<file path="src/rtl/instr_encoder_if.sv">
// Valid/ready bundle between the program loader, the instruction encoder and
// the instruction-memory write port.
interface instr_encoder_if;
  logic       in_valid;
  logic       in_ready;
  logic       in_mode;
  logic [4:0] in_opcode;
  logic [2:0] in_reg1;
  logic [2:0] in_reg2;
  logic [7:0] in_imm;
  logic       out_valid;
  logic       out_ready;
  logic [8:0] out_code;
  logic       out_mode;

  modport master (
    output in_valid, in_mode, in_opcode, in_reg1, in_reg2, in_imm, out_ready,
    input  in_ready, out_valid, out_code, out_mode
  );

  modport slave (
    input  in_valid, in_mode, in_opcode, in_reg1, in_reg2, in_imm, out_ready,
    output in_ready, out_valid, out_code, out_mode
  );
endinterface

</file>
<file path="src/rtl/instr_encoder.sv">
// Encodes decoded instruction fields into 9-bit words, inserting a mode-toggle
// word (9'h000) whenever the requested mode differs from the decoder's mode.
module instr_encoder #(
  parameter logic INIT_MODE = 1'b0,
  parameter int   CNTW      = 8
) (
  input  logic            clk,
  input  logic            rst_n,
  instr_encoder_if.slave  bus,
  output logic            err,
  output logic            cur_mode,
  output logic [CNTW-1:0] tog_cnt
);

  typedef enum logic [1:0] {IDLE, TOG, INS} state_t;

  state_t     state, nstate;
  logic [8:0] word;
  logic       wmode;
  logic       legal, immok, idle_fire;
  logic [2:0] immcode;
  logic [8:0] enc;

  // Immediate must be one of the eight representable values.
  always_comb begin
    immok   = 1'b1;
    immcode = 3'd0;
    case (bus.in_imm)
      8'd0:    immcode = 3'd0;
      8'd1:    immcode = 3'd1;
      8'd4:    immcode = 3'd2;
      8'd8:    immcode = 3'd3;
      8'd16:   immcode = 3'd4;
      8'd32:   immcode = 3'd5;
      8'd64:   immcode = 3'd6;
      8'd127:  immcode = 3'd7;
      default: immok   = 1'b0;
    endcase
  end

  always_comb begin
    if (bus.in_mode) begin
      legal = (bus.in_opcode[4:3] == 2'b00) && (bus.in_opcode[2:0] != 3'd0) && immok;
      enc   = {bus.in_opcode[2:0], bus.in_reg1, immcode};
    end else begin
      // opcode 0 is reserved for the toggle word itself
      legal = (bus.in_opcode != 5'd0) && !bus.in_reg1[2] && !bus.in_reg2[2];
      enc   = {bus.in_opcode, bus.in_reg1[1:0], bus.in_reg2[1:0]};
    end
  end

  assign idle_fire = bus.in_valid && (state == IDLE);

  always_comb begin
    nstate        = state;
    bus.in_ready  = 1'b0;
    bus.out_valid = 1'b0;
    bus.out_code  = word;
    bus.out_mode  = wmode;
    case (state)
      IDLE: begin
        bus.in_ready = 1'b1;
        if (idle_fire && legal)
          nstate = (bus.in_mode != cur_mode) ? TOG : INS;
      end
      TOG: begin
        bus.out_valid = 1'b1;
        bus.out_code  = 9'h000;
        bus.out_mode  = cur_mode;
        if (bus.out_ready) nstate = INS;
      end
      INS: begin
        bus.out_valid = 1'b1;
        if (bus.out_ready) nstate = IDLE;
      end
      default: nstate = IDLE;
    endcase
  end

  always_ff @(posedge clk or negedge rst_n) begin
    if (!rst_n) begin
      state    <= IDLE;
      cur_mode <= INIT_MODE;
      word     <= 9'h000;
      wmode    <= INIT_MODE;
      err      <= 1'b0;
      tog_cnt  <= '0;
    end else begin
      state <= nstate;
      err   <= idle_fire && !legal;
      if (idle_fire && legal) begin
        word  <= enc;
        wmode <= bus.in_mode;
      end
      if (state == TOG && bus.out_ready) begin
        cur_mode <= ~cur_mode;
        if (!(&tog_cnt)) tog_cnt <= tog_cnt + 1'b1;
      end
    end
  end

endmodule

</file>
<file path="src/flat_wrapper.sv">
// flat-port wrapper written by rule: the top's interface ports become plain ports
module instr_encoder_flat 
#(
  parameter logic INIT_MODE = 1'b0,
  parameter int   CNTW      = 8
)
  (clk, rst_n, err, cur_mode, tog_cnt, bus_in_valid, bus_in_mode, bus_in_opcode, bus_in_reg1, bus_in_reg2, bus_in_imm, bus_out_ready, bus_in_ready, bus_out_valid, bus_out_code, bus_out_mode);
  instr_encoder_if bus_i ();
  input  logic clk;
  input  logic rst_n;
  output logic err;
  output logic cur_mode;
  output logic [CNTW-1:0] tog_cnt;
  input wire logic [$bits(bus_i.in_valid)-1:0] bus_in_valid;
  input wire logic [$bits(bus_i.in_mode)-1:0] bus_in_mode;
  input wire logic [$bits(bus_i.in_opcode)-1:0] bus_in_opcode;
  input wire logic [$bits(bus_i.in_reg1)-1:0] bus_in_reg1;
  input wire logic [$bits(bus_i.in_reg2)-1:0] bus_in_reg2;
  input wire logic [$bits(bus_i.in_imm)-1:0] bus_in_imm;
  input wire logic [$bits(bus_i.out_ready)-1:0] bus_out_ready;
  output wire logic [$bits(bus_i.in_ready)-1:0] bus_in_ready;
  output wire logic [$bits(bus_i.out_valid)-1:0] bus_out_valid;
  output wire logic [$bits(bus_i.out_code)-1:0] bus_out_code;
  output wire logic [$bits(bus_i.out_mode)-1:0] bus_out_mode;
  assign bus_i.in_valid = bus_in_valid;
  assign bus_i.in_mode = bus_in_mode;
  assign bus_i.in_opcode = bus_in_opcode;
  assign bus_i.in_reg1 = bus_in_reg1;
  assign bus_i.in_reg2 = bus_in_reg2;
  assign bus_i.in_imm = bus_in_imm;
  assign bus_i.out_ready = bus_out_ready;
  assign bus_in_ready = bus_i.in_ready;
  assign bus_out_valid = bus_i.out_valid;
  assign bus_out_code = bus_i.out_code;
  assign bus_out_mode = bus_i.out_mode;
  instr_encoder #(.INIT_MODE(INIT_MODE), .CNTW(CNTW)) u_core (.clk(clk), .rst_n(rst_n), .bus(bus_i), .err(err), .cur_mode(cur_mode), .tog_cnt(tog_cnt));
endmodule
</file>
<file path="config.mk">
export PLATFORM = asap7
export DESIGN_NAME = instr_encoder_flat
export DESIGN_NICKNAME = d
export VERILOG_FILES = /design/src/rtl/instr_encoder_if.sv /design/src/rtl/instr_encoder.sv /design/src/flat_wrapper.sv
export SDC_FILE = /design/constraint.sdc
export NUM_CORES = 1
export LEC_CHECK = 0
export ABC_AREA = 1
export BUFFER_PORTS_ARGS = -buffer_cell BUFx2_ASAP7_75t_R
export CORE_MARGIN = 1.5
export CORE_UTILIZATION = 40
export CORNER = BC
export DETAILED_ROUTE_END_ITERATION = 16
export GPL_TIMING_DRIVEN = 1
export PLACE_DENSITY_LB_ADDON = 0.3
export SLEW_MARGIN = 40
export SYNTH_ARGS = -nofsm -noshare
export SYNTH_HDL_FRONTEND = slang
export SYNTH_SLANG_ARGS = --single-unit
export TNS_END_PERCENT = 50
</file>
<file path="constraint.sdc">
# times in ps, capacitances in fF
create_clock -name clk -period 580 [get_ports clk]
set_clock_uncertainty 5 [all_clocks]
set_input_delay 58 -clock clk [delete_from_list [all_inputs] [get_ports clk]]
set_output_delay 58 -clock clk [all_outputs]
set_load 5 [all_outputs]
</file>
==> results.py, run 1 <==
metrics = {
    "clock_network": {
        "cts_buffer_depth": 2,
        "cts_resized": 0,
        "htreeDepth": 1,
        "ctsHoldBuffers": 0,
        "cts-root-buf": "BUFx2",
        "clk_latency_ps": 34,
        "cts_tree": "done",
        "postCtsSetupBuffers": 0,
        "clkSinkCount": 22,
        "cts_made_buffers": 3,
        "clk_pin_slew_ps": 24,
    },
    "logic_synthesis": {
        "synth_xor_area_share_pct": 5.69,
        "synth_comb_area_leader": "simple AND/OR/NAND/NOR gates",
        "synth_compound_area_share_pct": 16.5,
        "synth-warning-count": 1,
        "ys_async_sr_fraction_pct": 100,
        "ys_types": 29,
        "syn_inst": 178,
        "synthFlopType": "DFFASRHQNx1",
        "yosys_register_bits": 22,
        "synth_fa_ha_area_share_pct": 0,
        "synth_area_um2": 23.3,
        "ys_seq_area_share_pct": 35.8,
        "synthSimpleGateAreaFrac_pct": 34.4,
        "avgSynthCellArea_um2": 0.131,
    },
    "power": {
        "powerDensity_nw_per_um2": 12300,
        "intPower_w": 0.000191,
        "irDropWorstVdd_mv": 1.90,
        "p_comb_share_pct": 59.4,
        "switching_share_pct": 45.6,
        "clkPwrFrac_pct": 6.6,
        "p_total_w": 0.000351,
        "p_leak_nw": 14.9,
        "power_switching_w": 0.000160,
        "p_seq_share_pct": 34.0,
    },
    "timing": {
        "final-setup-viol-count": 0,
        "setup_tns_ps": 0,
        "tightestPinTransition_ps": 129,
        "maxSlewHeadroom_pct": 59.7,
        "period_share_pct": 45.3,
        "rsz0062_at_grt": "false",
        "slew_viol_final": 0,
        "fin_ws_ps": 317,
        "fmax_ghz": 3.81,
        "period_minus_slack_ps": 263,
        "hold_viol": 0,
    },
    "floorplan": {
        "core_um2": 55.5,
        "io-pin-count": 46,
        "rows": 27,
        "die-height_um": 10.6,
        "die_area_um2": 113,
        "start_util_pct": 42.0,
        "die_w_um": 10.6,
    },
    "drt": {
        "wirelength_um": 406,
        "first_pass_iters": 2,
        "dr.first_iter.drc_count": 45,
        "wl_per_cell_um": 1.38,
        "drc": 0,
        "postRouteAntennaNets": 0,
        "vias_per_cell": 5.27,
        "vias": 1555,
    },
    "grt": {
        "grt_use_total_pct": 4.75,
        "grt_pass1_vias": 1565,
        "grt_max_degree": 23,
        "grt_pass1_wl_um": 703,
        "gr-total-overflow": 0,
    },
    "final_layout": {
        "n_fill_cell": 336,
        "layout-drive-gt1-share_pct": 40.7,
        "area_delta_synth_final_pct": 22.7,
        "final_cells": 295,
        "layout.nets": 267,
        "mostFrequentLayoutCells": "BUFx2 (48), NOR2x1 (30), DFFASRHQNx1 (22), TIEHIx1 (22), INVx1 (21)",
        "antenna-diode-count": 0,
        "layout_commonest_cell": "BUFx2",
    },
    "setup_path": {
        "worst_path_max_delay_cell": "DFFASRHQNx1",
        "critical_path_peak_fanout": 14,
        "cp.arrival_ps": 200,
        "path_cells": "INVx1, NOR2x1, NOR2x1, AO21x1, BUFx2",
        "cpMostUsedCell": "NOR2x1",
        "endpoint_kind": "output port",
        "cp-start-kind": "flop",
        "slowest_delay_ps": 48,
        "critical_path_required_ps": 517,
        "crit_type": "flop to output port",
    },
    "placement": {
        "dp.cells": 292,
        "post-place-ws_ps": 324,
        "port_buffers": 45,
        "dp_hpwl_um": 355,
        "place.gp.congestion": 0.508,
    },
    "flow_run": {
        "maxCapViolCount": 0,
    },
    "status": {
        "status": "completed",
    },
    "min_path": {
        "hold_class": "input pin to asynchronous set/reset pin",
    },
}
## metrics by stage
| step | instance area [um^2] | hold WS [ps] | util (%) |
|---|---|---|---|
| after floorplan | 24.2 | 35.1 | - |
| after global placement | 28.4 | 36.2 | 51.1 |
| after detailed placement | 28.4 | 37.0 | 51.1 |
| after CTS | 28.6 | 24.7 | 51.5 |
| after global routing | 28.6 | 22.5 | 51.5 |
| final | 28.6 | 24.9 | 51.5 |
## critical path, delay by kind of cell (launching register included)
family	cells	cell delay, ps
buffers and inverters	2	35
AOI/OAI and AO/OA	1	18
and+or+nand+nor	2	63
DFF	1	48
## per-layer routing
layer | track usage (%) | wire length [um] | vias up
M1 | - | - | 651
M2 | 9.75 | 157 | 802
M3 | 9.68 | 190 | 78
M4 | 1.73 | 37 | 24
M5 | 1.90 | 21 | 0
M6 | 0 | 0 | 0
M7 | 0 | 0 | -
## worst paths after layout
kind / start / to / slack, ps / depth (start not counted)
setup reg to reg: u_core.state[1] / u_core.tog_cnt[1] / 353 / 6
max in group asynchronous: rst_n / u_core.tog_cnt[1] / 529 / 1
min in group clk: bus_out_ready / u_core.state[1] / 36 / 3
hold reg to reg: u_core.tog_cnt[5] / u_core.tog_cnt[5] / 37 / 1
setup / recovery: u_core.state[1] / bus_out_mode / 317 / 5
hold / removal: rst_n / u_core.tog_cnt[7] / 25 / 1
## state kept, by name (all words and copies together), names as in the netlist
signal,count
u_core.err,1
u_core.word,9
u_core.cur_mode,1
u_core.state,2
u_core.wmode,1
u_core.tog_cnt,8
## power by group through the flow
stage | logic, W | registers (W) | clock network (W)
floorplan | 0.000167 | 0.000119 | 0
global placement | 0.000210 | 0.000121 | 0
detailed placement | 0.000211 | 0.000122 | 0
CTS | 0.000211 | 0.000120 | 0.0000238
global route | 0.000219 | 0.000122 | 0.0000252
finish | 0.000209 | 0.000120 | 0.0000230
## cell families (layout without fill, tap and decap cells)
family                 count (synthesis)  after routing
other                                  1             22
buffers and inverters                 29             71
AO/OA/AOI/OAI                         37             37
AND/OR/NAND/NOR                       81             81
flip-flops                            22             22
XOR/XNOR                               8              8
## area by class of cell
cell class                 instances  area, um^2  share of cell area [%]
sequential                        22        8.34                    29.2
clock buffer                       3       0.219                   0.765
tap                               54        1.57                    5.51
multi-input combinational        126        13.2                    46.1
timing repair buffer              45        3.28                    11.5
tie                               22       0.962                    3.37
inverter                          23        1.04                    3.62
## cells in the mapped netlist, types with 2 or more instances
cell	count	area, um^2
AOI21x1	4	0.467
AND2x2	15	1.31
NOR2x2	7	1.02
AO21x1	14	1.22
XOR2x2	4	0.642
AO21x2	9	0.919
NAND2x1	13	1.14
AND3x1	3	0.262
INVx2	2	0.117
NAND2x2	6	0.875
XOR2x1	3	0.525
OR2x2	2	0.175
INVx1	21	0.919
OA21x2	2	0.204
BUFx2	3	0.219
DFFASRHQNx1	22	8.34
OAI21x1	7	0.816
NOR2x1	30	2.62
Note: power is estimated with default switching activity, not from simulation.
==> inputs of run 2 (changes only) <==
--- a/config.mk
+++ b/config.mk
@@ -5,7 +5,7 @@
 export SDC_FILE = /design/constraint.sdc
 export NUM_CORES = 1
 export LEC_CHECK = 0
-export ABC_AREA = 1
+export ABC_AREA = 0
 export BUFFER_PORTS_ARGS = -buffer_cell BUFx2_ASAP7_75t_R
 export CORE_MARGIN = 1.5
 export CORE_UTILIZATION = 40
==> constraint.sdc (replaced) <==
# times in ps, capacitances in fF
create_clock -name clk -period 265 [get_ports clk]
set_clock_uncertainty 5 [all_clocks]
set_input_delay 26.5 -clock clk [delete_from_list [all_inputs] [get_ports clk]]
set_output_delay 26.5 -clock clk [all_outputs]
set_load 5 [all_outputs]
==> run 2 against run 1 <==
  * Combinational power grew 77%
  * Hold slack lost 19 ps
  * Final cell count shrank 1.0%
  * Highest routed layer unchanged
  * Register-to-register slack lost 320 ps
  * First-iteration DRC count shrank 82%
  * Via count grew 8.4%
  * Global-route usage grew 0.30 points
==> results.py, run 2 <==
metrics = {
    "status": {
        "status": "completed",
    },
    "grt": {
        "grt_pass1_vias": 1627,
        "gr-total-overflow": 0,
        "grt_max_degree": 23,
        "grt_pass1_wl_um": 737,
        "grt_use_total_pct": 5.04,
    },
    "power": {
        "powerDensity_nw_per_um2": 23900,
        "irDropWorstVdd_mv": 3.99,
        "p_leak_nw": 15.0,
        "p_total_w": 0.000670,
    },
    "timing": {
        "tightestPinTransition_ps": 70.1,
        "fin_ws_ps": 36.5,
        "rsz0062_at_grt": "false",
        "hold_viol": 0,
        "hold_ws_ps": 5.88,
        "period_share_pct": 86.2,
        "slew_viol_final": 0,
        "final-setup-viol-count": 0,
        "setup_tns_ps": 0,
        "maxSlewHeadroom_pct": 78.1,
        "period_minus_slack_ps": 228,
        "fmax_ghz": 4.38,
    },
    "placement": {
        "dp.cells": 285,
        "dp_hpwl_um": 370,
        "port_buffers": 45,
        "place.gp.congestion": 0.516,
        "post-place-ws_ps": 45.1,
    },
    "logic_synthesis": {
        "synth-warning-count": 1,
        "ys_types": 35,
        "yosys-top-cells-count": "INVx1 (31), DFFASRHQNx1 (22), NOR2x1 (19), OA21x2 (11), AND2x2 (10)",
        "synth_area_um2": 22.7,
        "ys_async_sr_fraction_pct": 100,
        "avgSynthCellArea_um2": 0.132,
        "syn_inst": 172,
        "synth_compound_area_share_pct": 18.4,
        "yosys_register_bits": 22,
        "synthFlopType": "DFFASRHQNx1",
        "synthSimpleGateAreaFrac_pct": 26.8,
        "ys_seq_area_share_pct": 36.7,
        "synth_comb_area_leader": "simple AND/OR/NAND/NOR gates",
        "synth_most_common_cell": "INVx1",
        "synth_fa_ha_area_share_pct": 0,
        "synth_xor_area_share_pct": 7.13,
        "ys_top_cells_by_area": "DFFASRHQNx1 (37%), NOR2x1 (7.3%), INVx1 (6.0%), OA21x2 (4.9%), AND2x2 (3.9%)",
        "synth_top_cell_by_area": "DFFASRHQNx1",
        "synth_top_area_share_pct": 36.7,
    },
    "final_layout": {
        "top_register": "u_core.word",
        "layout.nets": 263,
        "top_regs": "u_core.word (9), u_core.tog_cnt (8), u_core.state (2)",
        "final_cells": 292,
        "layout_commonest_cell": "BUFx2",
        "n_fill_cell": 333,
        "mostFrequentLayoutCells": "BUFx2 (51), INVx1 (31), DFFASRHQNx1 (22), TIEHIx1 (22), NOR2x1 (19)",
        "layout-drive-gt1-share_pct": 39.1,
        "largest_reg_flops": 9,
        "area_delta_synth_final_pct": 23.6,
        "antenna-diode-count": 0,
    },
    "setup_path": {
        "critical_path_required_ps": 282,
        "crit_family": "simple AND/OR/NAND/NOR gates",
        "crit_buf_inv": 0,
        "cp.arrival_ps": 246,
        "slowest_delay_ps": 61,
        "worst_path_max_delay_cell": "DFFASRHQNx1",
        "r2r_cells": 5,
        "endpoint_kind": "flop",
        "critical_path_peak_fanout": 11,
        "crit_type": "flop to flop",
        "path_cells": "AND3x2, AND4x1, OA31x2, NOR2x1, OAI21x1",
        "critical_path_depth": 5,
        "cp-start-kind": "flop",
    },
    "drt": {
        "vias": 1685,
        "dr.first_iter.drc_count": 8,
        "vias_per_cell": 5.77,
        "drc": 0,
        "postRouteAntennaNets": 0,
        "first_pass_iters": 2,
        "wl_per_cell_um": 1.51,
        "wirelength_um": 442,
    },
    "floorplan": {
        "die_area_um2": 111,
        "start_util_pct": 41.5,
        "die-height_um": 10.5,
        "rows": 27,
        "die_w_um": 10.5,
        "core_um2": 54.7,
        "io-pin-count": 46,
    },
    "min_path": {
        "hold_depth": 3,
        "hold_class": "input pin to flop",
    },
    "clock_network": {
        "clkSinkCount": 22,
        "cts_buffer_depth": 2,
        "htreeDepth": 1,
        "clk_latency_ps": 37,
        "cts_tree": "done",
        "cts-root-buf": "BUFx2",
        "clk_pin_slew_ps": 30,
        "postCtsSetupBuffers": 0,
        "cts_made_buffers": 3,
    },
    "flow_run": {
        "maxCapViolCount": 0,
    },
}
==> run 2: cell types whose count changed in the layout (fill, tap and decap cells not counted), moves of 4 or more <==
cell     delta
INVx1      +10
OA21x2      +9
XNOR2x2     +4
AND2x2      -5
NAND2x1    -13
NOR2x1     -11
OR3x1       +8
AO21x2      -9
NAND2x2     -6
OR4x1       +4
NOR2x2      -7
AND3x1      +4
AO21x1      -7
==> run 2: cells by family after synthesis <==
logic type                Yosys count
other                               1
xor gates and xnor gates           10
AOI/OAI and AO/OA                  36
buffers and inverters              40
DFF                                22
and+or+nand+nor                    63
==> run 2: tightest hold or removal path: stages <==
cell and delay, ps:
BUFx2 12, NOR2x1 8, AO32x2 16
==> run 2: power by group <==
part           switching (W)  internal, W  leakage (nW)
Sequential         0.0000487     0.000193          2.64
Combinational       0.000203     0.000167          12.2
Clock              0.0000407    0.0000177         0.179
Total               0.000292     0.000378          15.0
==> run 2: worst paths after layout <==
check / end / from / slack (ps)
max: u_core.word[0] / u_core.state[0] / 37
min: u_core.state[0] / bus_out_ready / 6
max reg2reg: u_core.word[0] / u_core.state[0] / 37
min reg2reg: u_core.word[5] / u_core.word[5] / 37
max in group asynchronous: u_core.word[8] / rst_n / 224
min in group asynchronous: u_core.tog_cnt[6] / rst_n / 11
==> run 2: area by class of cell <==
type / count / area [um^2] / area share [%]
clock buffer: 3 / 0.219 / 0.780
timing repair buffer: 49 / 3.59 / 12.8
multi-input combinational: 109 / 11.9 / 42.4
inverter: 32 / 1.41 / 5.04
clock inverter: 1 / 0.0729 / 0.260
tap: 54 / 1.57 / 5.61
sequential: 22 / 8.34 / 29.7
tie: 22 / 0.962 / 3.43
==> run 2: routing by layer <==
metal / vias to the layer above / routed length [um] / GRT usage [%]
M1: 683 / - / -
M2: 878 / 170 / 11.1
M3: 95 / 202 / 9.42
M4: 29 / 40 / 1.57
M5: 0 / 29 / 2.57
M6: 0 / 0 / 0
M7: - / 0 / 0
==> run 2: repair_timing <==
item | CTS | global route
gates resized for setup | 0 | 0
endpoints found under the hold margin | 23 | 1
hold buffers | 2 | 1
setup endpoints to repair | 0 | 0
==> run 2: metrics by stage <==
step                      util [%]  area, um^2
after CTS                     51.1        28.0
after global placement        50.3        27.5
after floorplan                  -        23.6
final                         51.3        28.1
after detailed placement      50.3        27.5
after global routing          51.3        28.1
